File: src/rtl/id_stage.sv
// Decode stage: pairs the fetch PC with the instruction word (either arrival order),
// decodes the pair and presents a registered, single-cycle-valid bundle to execute.
module id_stage #(
  parameter int unsigned ADDR_W = 64,
  parameter int unsigned INST_W = 32,
  parameter int unsigned DATA_W = 64
) (
  input  logic              i_clk,
  input  logic              i_rst_n,
  input  logic [DATA_W-1:0] i_pc,
  input  logic              i_pc_valid,
  input  logic [INST_W-1:0] i_inst,
  input  logic              i_inst_valid,
  input  logic              i_flush,
  output logic [DATA_W-1:0] o_pc,
  output logic [4:0]        o_rs1_addr,
  output logic [4:0]        o_rs2_addr,
  output logic [4:0]        o_rd_addr,
  output logic [DATA_W-1:0] o_imm,
  output logic [3:0]        o_opclass,
  output logic [2:0]        o_funct3,
  output logic              o_funct7b5,
  output logic              o_illegal,
  output logic              o_valid
);

  typedef enum logic [1:0] {S_IDLE, S_WAIT_INST, S_WAIT_PC, S_DECODE} state_t;

  state_t              state_q, state_d;
  logic [ADDR_W-1:0]   pc_q, pc_d;
  logic [INST_W-1:0]   inst_q, inst_d;
  logic                load_out;

  always_comb begin
    state_d  = state_q;
    pc_d     = pc_q;
    inst_d   = inst_q;
    load_out = 1'b0;
    if (i_flush) begin
      state_d = S_IDLE;
      pc_d    = '0;
      inst_d  = '0;
    end else begin
      case (state_q)
        S_IDLE: begin
          if (i_pc_valid)   pc_d   = i_pc;
          if (i_inst_valid) inst_d = i_inst;
          if (i_pc_valid && i_inst_valid) state_d = S_DECODE;
          else if (i_pc_valid)            state_d = S_WAIT_INST;
          else if (i_inst_valid)          state_d = S_WAIT_PC;
        end
        S_WAIT_INST: begin
          if (i_pc_valid) pc_d = i_pc;
          if (i_inst_valid) begin
            inst_d  = i_inst;
            state_d = S_DECODE;
          end
        end
        S_WAIT_PC: begin
          if (i_inst_valid) inst_d = i_inst;
          if (i_pc_valid) begin
            pc_d    = i_pc;
            state_d = S_DECODE;
          end
        end
        S_DECODE: begin
          load_out = 1'b1;
          state_d  = S_IDLE;
        end
        default: state_d = S_IDLE;
      endcase
    end
  end

  // Combinational decode of the held instruction
  logic [6:0]        opcode;
  logic [3:0]        dec_opclass;
  logic [DATA_W-1:0] dec_imm;
  logic [4:0]        dec_rd, dec_rs1, dec_rs2;
  logic              dec_illegal;
  logic              s;

  assign opcode = inst_q[6:0];
  assign s      = inst_q[31];

  always_comb begin
    dec_opclass = 4'd15;
    dec_imm     = '0;
    dec_rd      = inst_q[11:7];
    dec_rs1     = inst_q[19:15];
    dec_rs2     = 5'd0;
    dec_illegal = 1'b0;
    case (opcode)
      7'b0110111: begin
        dec_opclass = 4'd0;
        dec_imm     = {{(DATA_W-32){s}}, inst_q[31:12], 12'b0};
        dec_rs1     = 5'd0;
      end
      7'b0010111: begin
        dec_opclass = 4'd1;
        dec_imm     = {{(DATA_W-32){s}}, inst_q[31:12], 12'b0};
        dec_rs1     = 5'd0;
      end
      7'b1101111: begin
        dec_opclass = 4'd2;
        dec_imm     = {{(DATA_W-21){s}}, inst_q[31], inst_q[19:12], inst_q[20], inst_q[30:21], 1'b0};
        dec_rs1     = 5'd0;
      end
      7'b1100111: begin
        dec_opclass = 4'd3;
        dec_imm     = {{(DATA_W-12){s}}, inst_q[31:20]};
      end
      7'b1100011: begin
        dec_opclass = 4'd4;
        dec_imm     = {{(DATA_W-13){s}}, inst_q[31], inst_q[7], inst_q[30:25], inst_q[11:8], 1'b0};
        dec_rd      = 5'd0;
        dec_rs2     = inst_q[24:20];
      end
      7'b0000011: begin
        dec_opclass = 4'd5;
        dec_imm     = {{(DATA_W-12){s}}, inst_q[31:20]};
      end
      7'b0100011: begin
        dec_opclass = 4'd6;
        dec_imm     = {{(DATA_W-12){s}}, inst_q[31:25], inst_q[11:7]};
        dec_rd      = 5'd0;
        dec_rs2     = inst_q[24:20];
      end
      7'b0010011: begin
        dec_opclass = 4'd7;
        dec_imm     = {{(DATA_W-12){s}}, inst_q[31:20]};
      end
      7'b0110011: begin
        dec_opclass = 4'd8;
        dec_rs2     = inst_q[24:20];
      end
      7'b0011011: begin
        dec_opclass = 4'd9;
        dec_imm     = {{(DATA_W-12){s}}, inst_q[31:20]};
      end
      7'b0111011: begin
        dec_opclass = 4'd10;
        dec_rs2     = inst_q[24:20];
      end
      default: begin
        // Any listed opcode already has inst[1:0]=11, so this covers both illegal cases
        dec_illegal = 1'b1;
        dec_rd      = 5'd0;
        dec_rs1     = 5'd0;
      end
    endcase
  end

  always_ff @(posedge i_clk or negedge i_rst_n) begin
    if (!i_rst_n) begin
      state_q    <= S_IDLE;
      pc_q       <= '0;
      inst_q     <= '0;
      o_pc       <= '0;
      o_rs1_addr <= '0;
      o_rs2_addr <= '0;
      o_rd_addr  <= '0;
      o_imm      <= '0;
      o_opclass  <= '0;
      o_funct3   <= '0;
      o_funct7b5 <= 1'b0;
      o_illegal  <= 1'b0;
      o_valid    <= 1'b0;
    end else begin
      state_q <= state_d;
      pc_q    <= pc_d;
      inst_q  <= inst_d;
      o_valid <= load_out;
      if (load_out) begin
        o_pc       <= pc_q;
        o_rs1_addr <= dec_rs1;
        o_rs2_addr <= dec_rs2;
        o_rd_addr  <= dec_rd;
        o_imm      <= dec_imm;
        o_opclass  <= dec_opclass;
        o_funct3   <= inst_q[14:12];
        o_funct7b5 <= inst_q[30];
        o_illegal  <= dec_illegal;
      end
    end
  end

endmodule

File: config.mk
export PLATFORM = asap7
export DESIGN_NAME = id_stage
export DESIGN_NICKNAME = d
export VERILOG_FILES = /design/src/rtl/id_stage.sv
export SDC_FILE = /design/constraint.sdc
export NUM_CORES = 1
export LEC_CHECK = 0
export ABC_AREA = 1
export ABC_CLOCK_PERIOD_IN_PS = 240
export BUFFER_PORTS_ARGS = -buffer_cell BUFx2_ASAP7_75t_R
export CORE_UTILIZATION = 41
export CORNER = TC
export DETAILED_ROUTE_END_ITERATION = 8
export PLACE_DENSITY = 0.67
export SYNTH_ARGS = -nofsm -noshare
export SYNTH_HDL_FRONTEND = slang
export SYNTH_SLANG_ARGS = --single-unit
File: constraint.sdc
# times in ps, capacitances in fF
create_clock -name i_clk -period 240 [get_ports i_clk]
set_input_delay 24 -clock i_clk [delete_from_list [all_inputs] [get_ports i_clk]]
set_output_delay 24 -clock i_clk [all_outputs]
set_load 0.5 [all_outputs]
; ---- Yosys cells after proc, flatten, opt, wreduce, memory -nomap -nowiden
; Cells that the tools add are included.
[word_totals]
ram_bits = 0
latchBits = 0
wordCells = 66
mem_bits_ro = 0
ff_bits = 251
output_inout_bits = 153
n_memories = 0
inputBits = 101
[op_classes]
shifts = 0
n_mux = 21
eq_ne = 17
mul = 0
n_lt_le_gt_ge = 0
n_reduce_logical = 15
bitwise_logic = 0
addsub = 0
n_div = 0
[op_table]
columns = cell, count
row1 = 64-bit case mux with 5 select lines, 1
row2 = 64-bit 2-to-1 mux, 3
row3 = 32-bit 2-to-1 mux, 3
row4 = 4-bit case mux with 11 select lines, 1
row5 = 7-bit by 6-bit == test with 1-bit output (second input constant), 4
row6 = 7-bit by 5-bit == test with 1-bit output (second input constant), 3
row7 = 7-bit == test (second input constant), 3
row8 = 5-bit 2-to-1 mux, 3
row9 = 2-bit 2-to-1 mux, 6
row10 = 11-bit OR reduction, 1
row11 = 9-bit OR reduction, 1
row12 = 2-bit case mux with 4 select lines, 1
row13 = 4-bit OR reduction, 2
row14 = 8-bit OR reduction, 1
row15 = 7-bit by 2-bit == test with 1-bit output (second input constant), 1
row16 = 3-bit != test (second input constant), 2
row17 = 2-bit nonzero test, 3
row18 = 5-bit != test (second input constant), 1
row19 = 2-bit == test (second input constant), 2
row20 = 2-bit AND reduction, 2
row21 = 1-bit 2-to-1 mux, 3
row22 = 3-bit AND reduction, 1
row23 = 3-bit OR reduction, 1
row24 = 2-bit by 1-bit == test with 1-bit output (second input constant), 1
row25 = other kinds (3), 3

; ---- Longest topological paths before layout
; Gate-level depths: netlist (run 1).
[logic_depth]
ltp_word = 5
depth_mapped = 8
ltp_nobuf = 8

; ---- Least setup slack after synthesis (run 1)
; OpenSTA, ideal clock, no wires.
[synth_path]
path_type = register to register
from = reg inst_q[4]
to = reg o_opclass[0]
setup_ps = 24.6
stages_incl_launch_ff = 8
path_buffers = 0
required_time_ps = 215.4
arrival_ps = 243.0
setup_slack_ps = -27.6
period_less_slack_ps = 267.6
path_cell_list = DFFASRHQNx1 -> INVx3 -> NOR3x1 -> NAND2x2 -> NAND2x2 -> NOR2x2 -> NAND2x1 -> NAND2x1
[synth_between]
elab_chain_cells = 2
word_cells_on_any_way = 12
cone_classes = 11 x eq/ne / 1 x mux
[synth_lines]
columns = item, line_no
row1 = start: declaration, 31  ; logic [INST_W-1:0] inst_q, inst_d;
row2 = start signal: assignment, 172  ; inst_q <= inst_d;
row3 = "7-bit by 6-bit == test with 1-bit output, or another cell as far along", 93  ; case (opcode)
row4 = 4-bit case mux with 11 select lines (*), 93
row5 = end signal: assignment, 180  ; o_opclass <= dec_opclass;
row6 = end: declaration, 20  ; output logic [3:0] o_opclass,
; Mark *: on every way between the ends. The rest lies on a longest branch, timed or not.
; A chain may end at the register's enable or synchronous reset.

; ---- Final worst setup path (run 1)
[layout_path]
from = reg inst_q[0]
to = reg o_imm[26]
[layout_between]
elab_chain_cells = 3
word_cells_on_any_way = 12
cone_classes = 9 x eq/ne / 1 x mux / 2 x reduce/logical
[layout_lines]
columns = item, line_no
row1 = "7-bit by 5-bit == test with 1-bit output, or another cell as far along", 93
row2 = 4-bit OR reduction (no line) / 2-bit OR reduction (equally long branches), --
row3 = 64-bit case mux with 5 select lines (*), 93
row4 = end signal: assignment, 179  ; o_imm <= dec_imm;
row5 = end: declaration, 19  ; output logic [DATA_W-1:0] o_imm,
; Marked as above.

==> out/qor.json, run 1 <==
{
  "clock_tree": {
    "tritoncts_num_sinks": 219,
    "cts.path.max_buffers": 3,
    "clock_latency_ps": 100,
    "clockRootBuffer": "BUFx4_ASAP7_75t_R",
    "cts.htree.levels": 1,
    "cts_tree": "done",
    "numCtsBuffers": 27,
    "clkSlewWorstSetupHoldPaths_ps": 16
  },
  "synthesis": {
    "async_reset_ff_share_pct": 100,
    "synth_sequential_area_ratio_pct": 56.7,
    "synthesis.yosys.warnings": 1,
    "most_common_flop_cell_mapped_by_yosys": "DFFASRHQNx1_ASAP7_75t_R",
    "postSynthCellCount": 1001,
    "synthDistinctLibCells": 28,
    "netlist_area_um2": 146,
    "syn_avg_cell_area_um2": 0.146,
    "postSynthRegisterBits": 219
  },
  "final_layout": {
    "fill_cells": 1531,
    "num-nets-final": 1986,
    "antenna_cells_inserted": 0,
    "stdcell_area_um2": 228,
    "final_cell_count_no_fill": 2041,
    "syn2layout_area_growth_pct": 55.6,
    "drive_above_1_share_pct": 47.4
  },
  "outcome": {
    "run_status": "complete, but fails checks",
    "violations": "negative setup slack"
  },
  "route": {
    "m4_length_um": 555,
    "drtAntennaViolNets": 0,
    "num_vias": 12800,
    "avgRoutedWirePerCell_um": 2.03,
    "final_wl_um": 4140,
    "detail_routed_via_count_per_cell": 6.30,
    "first_iter_violations": 331,
    "wl_m2_um": 1340,
    "m3_length_um": 2100,
    "drt_pass_1_iters": 4,
    "remaining_drc_errors": 0
  },
  "power_and_ir_drop": {
    "power.density_nw_per_um2": 17000,
    "p_leak_nw": 192,
    "worst_ir_drop_on_vdd_uv": 5070,
    "design_power_total_mw": 3.88
  },
  "worst_setup_path": {
    "critical_path_arrival_ps": 338,
    "crit_slowest_cell": "DFFASRHQNx1_ASAP7_75t_R",
    "data_required_time_of_the_worst_path_ps": 317,
    "crit_path_frequent_cell": "NAND2x2_ASAP7_75t_R",
    "r2r_cells": 7,
    "crit_path_cell_trace": "NOR2x1 > AND3x4 > NAND2x2 > NAND2x2 > OAI21x1 > BUFx6f > NAND2x1",
    "cp_slowest_stage_delay_ps": 71,
    "critPathKind": "register to register",
    "path_max_fanout": 12,
    "crit_start_category": "register",
    "crit_path_end_kind": "register"
  },
  "global_route": {
    "grt_start_max_net_pins": 50,
    "grt_remaining_overflow": 0,
    "number_of_global_route_vias_before_repair": 11900,
    "overall_global_routing_usage_pct": 10.6,
    "grt_pass1_wl_um": 6040
  },
  "sta": {
    "timing_worst_slew_pin_value_ps": 228,
    "period_minus_slack_ps": 261,
    "hold-worst-slack_ps": 4.68,
    "timing.final.hold_violations": 0,
    "finalMaxSlewViolations": 0,
    "skew_ps": 7.73,
    "slew_headroom_pct": 28.7,
    "finalSetupTns_ps": -1837,
    "timing.final.crit_share_pct": 109,
    "postLayoutSetupSlackWorst_ps": -21.0,
    "grt_setup_unrepaired": "true",
    "setup-violations-final": 174,
    "max_frequency_mhz": 3830
  },
  "die": {
    "dieHeight_um": 20.9,
    "io_pins": 254,
    "die_x_um": 20.9,
    "initial_utilization_pct": 41.7,
    "floorplan.core_area_um2": 351,
    "design.die.area_um2": 436,
    "row_count": 69
  },
  "run": {
    "reported_max_cap_violation_count": 0
  },
  "placed_design": {
    "postPlaceCellArea_um2": 181,
    "dp.cells": 1600,
    "port_buffers": 253,
    "gp_congestion": 0.561,
    "place_hpwl_um": 2420
  },
  "worst_hold_path": {
    "hp-class": "primary input to register",
    "worstHoldPathCells": 6
  }
}
## sequential cells by signal, summed over array words and instances (netlist names)
signal / flops
o_rd_addr: 5
o_illegal: 1
o_rs1_addr: 5
o_pc: 64
o_opclass: 4
o_funct7b5: 1
pc_q: 64
o_valid: 1
state_q: 2
o_funct3: 3
o_imm: 32
o_rs2_addr: 5
inst_q: 32
## final cells by class
class	count	area (um2)	share of cell area, %
inverters	241	10.8	4.75
well taps	138	4.02	1.77
repair buffers	723	62.5	27.4
tie cells	219	9.58	4.21
flip-flops and latches	219	83.0	36.5
clock inverters	1	0.0729	0.0320
clock buffers	46	7.13	3.13
multi-input cells	454	50.6	22.2
## where the power goes
group / internal, mW / leakage (nW) / switching (mW) / total [mW]
Combinational: 0.843 / 149 / 0.645 / 1.49
Clock: 0.558 / 9.61 / 0.380 / 0.938
Sequential: 1.22 / 33.7 / 0.230 / 1.45
Total: 2.62 / 192 / 1.26 / 3.88
## path summary, 6_finish.rpt
path                                    from      endpoint  slack, ps
worst max-delay path               inst_q[0]     o_imm[26]        -21
worst min-delay path              i_pc_valid    state_q[1]          5
worst max register to register     inst_q[0]     o_imm[26]        -21
worst min register to register  o_rd_addr[3]  o_rd_addr[3]         57
max in group asynchronous            i_rst_n  o_opclass[2]        136
min in group asynchronous            i_rst_n      o_imm[6]          9
## critical path: cells and delay by family, from the launching register on
family | cells | cell delay (ps)
DFF | 1 | 71
and+or+nand+nor | 5 | 120
buffers and inverters | 1 | 26
AOI/OAI and AO/OA | 1 | 14
## per-layer routing
metal	track usage [%]	share of wire, %	vias up
M1	-	-	4685
M2	23.7	32	6916
M3	22.3	51	1099
M4	3.01	13	149
M5	2.50	3.3	0
M6	0	0	0
M7	0	0	-
## metrics by stage
step	util (%)	setup slack, ps
CTS	61.4	-18.8
detailed placement	51.5	-27.2
global route	64.9	-29.2
floorplan	-	-22.7
finish	64.9	-21.0
global placement	51.5	-20.3
## placed cells by master, fill, tap and decap left out, drive strengths merged
cell | Yosys | routed
DFFASRHQN | 219 | 219
NAND2 | 42 | 42
AOI22 | 20 | 20
BUF | 86 | 769
AO32 | 55 | 55
AO21 | 123 | 123
AOI21 | 4 | 4
OAI22 | 12 | 12
TIEHI | 1 | 219
NOR2 | 85 | 85
OAI21 | 19 | 19
AND3 | 44 | 44
NAND3 | 4 | 4
AO22 | 10 | 10
NOR3 | 4 | 4
INV | 241 | 242
OA21 | 2 | 2
AND2 | 30 | 30
## timing repair
item,4_1_cts,5_1_grt
pin swaps,11,43
setup buffers,6,12
hold endpoints to repair,319,22
setup endpoints to repair,189,177
hold buffers,332,22
gates cloned,3,19
gates resized for setup,63,171
## synth_stat cells, types with 2 or more instances
| master | number | area (um2) |
|---|---|---|
| AND2x2_ASAP7_75t_R | 30 | 2.62 |
| NAND2x2_ASAP7_75t_R | 6 | 0.875 |
| DFFASRHQNx1_ASAP7_75t_R | 219 | 83.0 |
| AO21x1_ASAP7_75t_R | 123 | 10.8 |
| INVx2_ASAP7_75t_R | 6 | 0.350 |
| OA21x2_ASAP7_75t_R | 2 | 0.204 |
| NOR2x2_ASAP7_75t_R | 4 | 0.583 |
| BUFx3_ASAP7_75t_R | 14 | 1.22 |
| BUFx2_ASAP7_75t_R | 70 | 5.10 |
| AO22x1_ASAP7_75t_R | 10 | 1.31 |
| AO32x1_ASAP7_75t_R | 55 | 6.42 |
| INVx1_ASAP7_75t_R | 234 | 10.2 |
| AOI22x1_ASAP7_75t_R | 20 | 2.92 |
| AND3x1_ASAP7_75t_R | 43 | 3.76 |
| OAI21x1_ASAP7_75t_R | 19 | 2.22 |
| OAI22x1_ASAP7_75t_R | 12 | 1.75 |
| NOR3x1_ASAP7_75t_R | 3 | 0.481 |
| NOR2x1_ASAP7_75t_R | 81 | 7.09 |
| NAND3x1_ASAP7_75t_R | 3 | 0.481 |
| NAND2x1_ASAP7_75t_R | 36 | 3.15 |
| AOI21x1_ASAP7_75t_R | 4 | 0.467 |
## logic make-up (layout without fill, tap and decap cells)
group	after synthesis	in the layout	share of synthesized area, %
AO/OA/AOI/OAI	245	245	17.8
buffers and inverters	327	1011	11.9
flip-flops	219	219	56.7
other	1	219	0.0299
AND/OR/NAND/NOR	209	209	13.6
Power figures use the tool's default switching activity.
==> inputs of run 2 (changes only) <==
CORE_UTILIZATION = 40   (was 41)
PLACE_DENSITY = 0.65   (was 0.67)
==> run 2 against run 1 <==
The run still ends with negative setup slack unresolved; critical endpoint is now o_imm[30]; clock-buffer cell count decreased by 1; utilization decreased by 3.1 points; die area increased by 2.3%; critical path depth increased by 1; flip-flop and latch count unchanged; total power decreased by 4.5%; non-clock buffer count decreased by 14; clock power decreased by 2.5%; design area decreased by 2.2%; final cell count decreased by 0.59%; largest cell class unchanged; register-to-register slack got worse by 5 ps; fmax decreased by 1.8%.
==> out/qor.json, run 2 (same netlist as run 1, synthesis figures left out) <==
{
  "sta": {
    "timing.final.hold_violations": 0,
    "hold-worst-slack_ps": 7.65,
    "max_frequency_mhz": 3760,
    "slew_headroom_pct": 58.0,
    "finalSetupTns_ps": -2313,
    "timing_worst_slew_pin_value_ps": 134,
    "skew_ps": 7.19,
    "timing.final.crit_share_pct": 111,
    "postLayoutSetupSlackWorst_ps": -25.9,
    "period_minus_slack_ps": 266,
    "grt_setup_unrepaired": "true",
    "setup-violations-final": 182,
    "finalMaxSlewViolations": 0
  },
  "route": {
    "drt_pass_1_iters": 3,
    "drtAntennaViolNets": 0,
    "num_vias": 12600,
    "detail_routed_via_count_per_cell": 6.23,
    "avgRoutedWirePerCell_um": 1.99,
    "final_wl_um": 4030,
    "remaining_drc_errors": 0,
    "first_iter_violations": 266
  },
  "die": {
    "row_count": 70,
    "initial_utilization_pct": 40.6,
    "floorplan.core_area_um2": 360,
    "die_x_um": 21.1,
    "design.die.area_um2": 446,
    "io_pins": 254,
    "dieHeight_um": 21.1
  },
  "global_route": {
    "number_of_global_route_vias_before_repair": 11800,
    "grt_pass1_wl_um": 6100,
    "grt_remaining_overflow": 0,
    "overall_global_routing_usage_pct": 10.3,
    "grt_start_max_net_pins": 56
  },
  "clock_tree": {
    "clockRootBuffer": "BUFx4_ASAP7_75t_R",
    "cts.htree.levels": 1,
    "cts_tree": "done",
    "cts.path.max_buffers": 3,
    "tritoncts_num_sinks": 219,
    "numCtsBuffers": 26,
    "clkSlewWorstSetupHoldPaths_ps": 16,
    "clock_latency_ps": 98
  },
  "worst_setup_path": {
    "crit_path_end_kind": "register",
    "path_max_fanout": 12,
    "critPathKind": "register to register",
    "crit_start_category": "register",
    "crit_path_frequent_cell": "NAND2x2_ASAP7_75t_R",
    "critical_path_arrival_ps": 341,
    "crit_path_cell_trace": "INVx2 > NAND2x2 > NOR2x2 > NAND2x2 > NAND3x2 > OAI21x1 > BUFx6f > NAND2x1",
    "data_required_time_of_the_worst_path_ps": 315,
    "cp_slowest_stage_delay_ps": 77,
    "crit_slowest_cell": "DFFASRHQNx1_ASAP7_75t_R"
  },
  "outcome": {
    "run_status": "complete, but fails checks",
    "violations": "negative setup slack"
  },
  "final_layout": {
    "antenna_cells_inserted": 0,
    "num-nets-final": 1972,
    "stdcell_area_um2": 223,
    "drive_above_1_share_pct": 44.5,
    "top_regs": "o_pc: 64 flops, pc_q: 64 flops",
    "final_common_cell": "BUFx2_ASAP7_75t_R",
    "syn2layout_area_growth_pct": 52.2,
    "mostFrequentLayoutCells": "575 x BUFx2_ASAP7_75t_R, 228 x INVx1_ASAP7_75t_R, 219 x DFFASRHQNx1_ASAP7_75t_R, 219 x TIEHIx1_ASAP7_75t_R, 121 x AO21x1_ASAP7_75t_R"
  },
  "run": {
    "reported_max_cap_violation_count": 0
  },
  "power_and_ir_drop": {
    "design_power_total_mw": 3.71,
    "power.density_nw_per_um2": 16600,
    "p_leak_nw": 183,
    "worst_ir_drop_on_vdd_uv": 4890
  },
  "placed_design": {
    "preCtsSetupSlack_ps": -26.0,
    "place_hpwl_um": 2450,
    "port_buffers": 253,
    "postPlaceCellArea_um2": 180,
    "gp_congestion": 0.554
  },
  "worst_hold_path": {
    "hp-class": "primary input to register"
  }
}
run 2: cell types whose count changed in the layout (fill, tap and decap cells not counted), moves of 5 or more:
| cell | delta |
|---|---|
| NOR2x2_ASAP7_75t_R | -40 |
| BUFx12f_ASAP7_75t_R | -7 |
| BUFx2_ASAP7_75t_R | +12 |
| BUFx6f_ASAP7_75t_R | +5 |
| BUFx3_ASAP7_75t_R | -24 |
| NOR2x1_ASAP7_75t_R | +41 |
run 2: worst paths after layout:
kind | startpoint | to | slack [ps] | cells after the start
worst max-delay path | inst_q[0] | o_imm[30] | -26 | 8
worst min-delay path | i_pc_valid | pc_q[31] | 8 | 5
worst max register to register | inst_q[0] | o_imm[30] | -26 | 8
worst min register to register | o_rd_addr[2] | o_rd_addr[2] | 57 | 1
max in group asynchronous | i_rst_n | inst_q[11] | 116 | 7
min in group asynchronous | i_rst_n | pc_q[60] | 26 | 6
run 2: area by class of cell:
class	instances	area [um2]
Clock buffer	45	6.90
Clock inverter	1	0.0729
Fill cell	1644	138
Inverter	241	10.8
Multi-Input combinational cell	455	48.0
Sequential cell	219	83.0
Tap cell	140	4.08
Tie cell	219	9.58
Timing Repair Buffer	709	60.2
run 2: timing repair:
action	4_1_cts	5_1_grt
pin swaps	14	15
setup buffers	12	8
hold buffers	332	22
cloned	4	14
setup endpoints to repair	183	177
hold endpoints to repair	277	22
run 2: routing by layer:
| metal | GRT usage, % | wire, um | vias to the layer above |
|---|---|---|---|
| M1 | - | - | 4658 |
| M2 | 23.8 | 1410 | 6809 |
| M3 | 21.3 | 1980 | 1026 |
| M4 | 3.07 | 514 | 153 |
| M5 | 2.20 | 120 | 0 |
| M6 | 0 | 0 | 0 |
| M7 | 0 | 0 | - |
run 2: worst max-delay path: cells and delay by family, from the launching register on:
kind / cells / cell delay [ps]
buffers and inverters: 2 / 47
and+or+nand+nor: 5 / 96
DFF: 1 / 77
AOI/OAI and AO/OA: 1 / 16
run 2: where the power goes:
group | total (mW) | switching, mW | leakage, nW | internal, mW
registers | 1.42 | 0.196 | 33.7 | 1.22
logic | 1.37 | 0.612 | 140 | 0.760
clock network | 0.915 | 0.378 | 9.23 | 0.537
total | 3.71 | 1.19 | 183 | 2.52
run 2: metrics by stage:
step	utilization, %	std cells
after floorplan	-	1219
after global placement	50.0	1592
after detailed placement	50.0	1592
after CTS	59.7	1986
after global routing	61.8	2029
final	61.8	2029
==> inputs of run 3 (changes only) <==
ABC_AREA = unset   (was 1)
PLACE_DENSITY = 0.66   (was 0.65)
==> run 3 against run 2 <==
The run still ends with negative setup slack unresolved; non-clock buffer count up 31; synthesized cell count is 5.5% lower; clock power is 3.7% higher; sequential power is 8% lower; register-to-register slack worse by 18 ps; wire length increased by 3.0%; critical endpoint unchanged; largest cell class unchanged; largest power group unchanged.
==> out/qor.json, run 3 <==
{
  "outcome": {
    "run_status": "complete, but fails checks",
    "violations": "negative setup slack"
  },
  "final_layout": {
    "mostFrequentLayoutCells": "577 x BUFx2_ASAP7_75t_R, 219 x DFFASRHQNx1_ASAP7_75t_R, 219 x TIEHIx1_ASAP7_75t_R",
    "drive_above_1_share_pct": 52.9,
    "final_common_cell": "BUFx2_ASAP7_75t_R",
    "num-nets-final": 1947,
    "syn2layout_area_growth_pct": 58.3,
    "utilization_pct": 64.3,
    "antenna_cells_inserted": 0,
    "top_regs": "o_pc: 64 flops, pc_q: 64 flops",
    "stdcell_area_um2": 226
  },
  "synthesis": {
    "synthSimpleGateAreaFrac_pct": 10.6,
    "synthesis.yosys.warnings": 1,
    "yosysMostFrequentCell": "INVx1_ASAP7_75t_R",
    "synth_common_cells": "220 x INVx1_ASAP7_75t_R, 219 x DFFASRHQNx1_ASAP7_75t_R, 86 x OA21x2_ASAP7_75t_R",
    "area_leader_netlist": "DFFASRHQNx1_ASAP7_75t_R",
    "most_common_flop_cell_mapped_by_yosys": "DFFASRHQNx1_ASAP7_75t_R",
    "synth.top_cell.area_share_pct": 58.2,
    "netlist_area_um2": 143,
    "yosys.area_share.xor_xnor_pct": 0.112,
    "synth-adder-area-share_pct": 0,
    "async_reset_ff_share_pct": 100,
    "synth-compound-area-share_pct": 19.6,
    "synthTopCellsByArea": "DFFASRHQNx1_ASAP7_75t_R 58%, INVx1_ASAP7_75t_R 6.7%, OA21x2_ASAP7_75t_R 6.1%, AO22x1_ASAP7_75t_R 5.1%, NAND2x1_ASAP7_75t_R 5.0%",
    "synthDistinctLibCells": 29,
    "postSynthCellCount": 946,
    "synth_comb_area_leader": "compound AO/OA/AOI/OAI gates",
    "syn_avg_cell_area_um2": 0.151,
    "synth_sequential_area_ratio_pct": 58.2,
    "postSynthRegisterBits": 219
  },
  "worst_setup_path": {
    "critPathKind": "register to register",
    "crit_path_cell_trace": "OR3x1 > OR4x2 > OA211x2 > AOI211x1 > BUFx6f > AO221x2",
    "data_required_time_of_the_worst_path_ps": 320,
    "crit_slowest_cell": "DFFASRHQNx1_ASAP7_75t_R",
    "crit_start_category": "register",
    "r2r_cells": 6,
    "regToRegStartpoint": "inst_q[0]",
    "critical_path_arrival_ps": 364,
    "r2r_end": "o_imm[30]",
    "endpoint": "o_imm[30]",
    "cp_slowest_stage_delay_ps": 61,
    "crit_path_end_kind": "register",
    "reg2reg_setup_slack_ps": -44,
    "setup.worst_path.start": "inst_q[0]",
    "path_max_fanout": 12
  },
  "placed_design": {
    "gp_congestion": 0.594,
    "preCtsSetupSlack_ps": -48.7,
    "port_buffers": 253,
    "postPlaceCellArea_um2": 176,
    "place_hpwl_um": 2400
  },
  "sta": {
    "max_frequency_mhz": 3520,
    "timing.final.crit_share_pct": 118,
    "skew_ps": 7.24,
    "postLayoutSetupSlackWorst_ps": -44.2,
    "hold-worst-slack_ps": 8.70,
    "finalMaxSlewViolations": 0,
    "period_minus_slack_ps": 284,
    "grt_setup_unrepaired": "true",
    "timing.final.hold_violations": 0,
    "timing_worst_slew_pin_value_ps": 254,
    "setup-violations-final": 191,
    "slew_headroom_pct": 20.6
  },
  "global_route": {
    "number_of_global_route_vias_before_repair": 11300,
    "overall_global_routing_usage_pct": 10.4,
    "grt_remaining_overflow": 0,
    "grt_pass1_wl_um": 5870,
    "grt_start_max_net_pins": 56
  },
  "route": {
    "detail_routed_via_count_per_cell": 6.30,
    "drtAntennaViolNets": 0,
    "avgRoutedWirePerCell_um": 2.07,
    "first_iter_violations": 233,
    "final_wl_um": 4150,
    "remaining_drc_errors": 0,
    "num_vias": 12600,
    "drt_pass_1_iters": 4
  },
  "die": {
    "design.die.area_um2": 436,
    "dieHeight_um": 20.9,
    "initial_utilization_pct": 40.7,
    "die_x_um": 20.9,
    "row_count": 69,
    "io_pins": 254,
    "floorplan.core_area_um2": 351
  },
  "clock_tree": {
    "clock_latency_ps": 99,
    "numCtsBuffers": 27,
    "clkSlewWorstSetupHoldPaths_ps": 16,
    "cts.htree.levels": 1,
    "cts_tree": "done",
    "tritoncts_num_sinks": 219,
    "cts.path.max_buffers": 3,
    "clockRootBuffer": "BUFx4_ASAP7_75t_R"
  },
  "worst_hold_path": {
    "hold_start": "i_pc[16]",
    "hp-class": "primary input to register"
  },
  "power_and_ir_drop": {
    "worst_ir_drop_on_vdd_uv": 4310,
    "design_power_total_mw": 3.33,
    "power.density_nw_per_um2": 14700,
    "p_leak_nw": 185
  },
  "run": {
    "reported_max_cap_violation_count": 0
  }
}
-- run 3: cell types whose count changed in the layout (fill, tap and decap cells not counted), moves of 18 or more --
cell and change:
OA21x2_ASAP7_75t_R +85, AO21x1_ASAP7_75t_R -69, NOR2x1_ASAP7_75t_R -59, AO32x1_ASAP7_75t_R -55, AO22x2_ASAP7_75t_R +42, NAND2x1_ASAP7_75t_R +35, BUFx6f_ASAP7_75t_R +27, AOI22x1_ASAP7_75t_R -19
AND2x2_ASAP7_75t_R -18
-- run 3: kinds of logic (layout without fill, tap and decap cells) --
group | Yosys count | in the layout
XOR/XNOR | 1 | 1
flip-flops | 219 | 219
buffers and inverters | 309 | 1010
AND/OR/NAND/NOR | 170 | 170
AO/OA/AOI/OAI | 246 | 247
other | 1 | 219
-- run 3: how the worst min path moves through the flow --
stage                end  slack (ps)  depth (start not counted)
6_report        pc_q[16]           9                          6
5_1_grt         pc_q[16]           2                          6
4_1_cts        inst_q[9]         -13                          5
3_5_place_dp    pc_q[10]          39                          1
3_3_place_gp    pc_q[10]          39                          1
2_1_floorplan  inst_q[0]           3                          0
-- run 3: critical path: cells and delay by family, from the launching register on --
kind | cells | cell delay [ps]
AO/OA/AOI/OAI | 3 | 89
flip-flops | 1 | 61
AND/OR/NAND/NOR | 2 | 87
buffers and inverters | 1 | 26
-- run 3: where the power goes --
group	switching (mW)	internal [mW]	total, mW
sequential	0.155	1.15	1.30
combinational	0.418	0.659	1.08
clock	0.390	0.559	0.949
total	0.962	2.36	3.33
-- run 3: final cells by class --
class / instances / area (um2)
tie cells: 219 / 9.58
flip-flops and latches: 219 / 83.0
well taps: 138 / 4.02
clock inverters: 1 / 0.0729
inverters: 221 / 9.75
multi-input cells: 418 / 46.1
fillers: 1580 / 125
clock buffers: 48 / 7.22
repair buffers: 740 / 66.1
-- run 3: what timing repair did --
action	4_1_cts	5_1_grt
endpoints found under the hold margin	317	36
endpoints found under the setup margin	136	231
hold buffers	321	36
pin swaps	14	67
resized for setup	96	162
gates cloned	5	23
setup buffers	9	25
-- run 3: metrics by stage --
| stage | TNS, ps | instances |
|---|---|---|
| finish | -2826 | 2004 |
| CTS | -2540 | 1922 |
| floorplan | -3228 | 1164 |
| global route | -4308 | 2004 |
| detailed placement | -1834 | 1538 |
| global placement | -1610 | 1538 |
-- run 3: metal layers --
layer	global-route usage, %	wire length [um]	vias up
M6	0	0	0
M2	23.2	1400	6832
M3	22.1	2100	999
M7	0	0	-
M5	2.97	188	0
M4	2.38	460	220
M1	-	-	4572
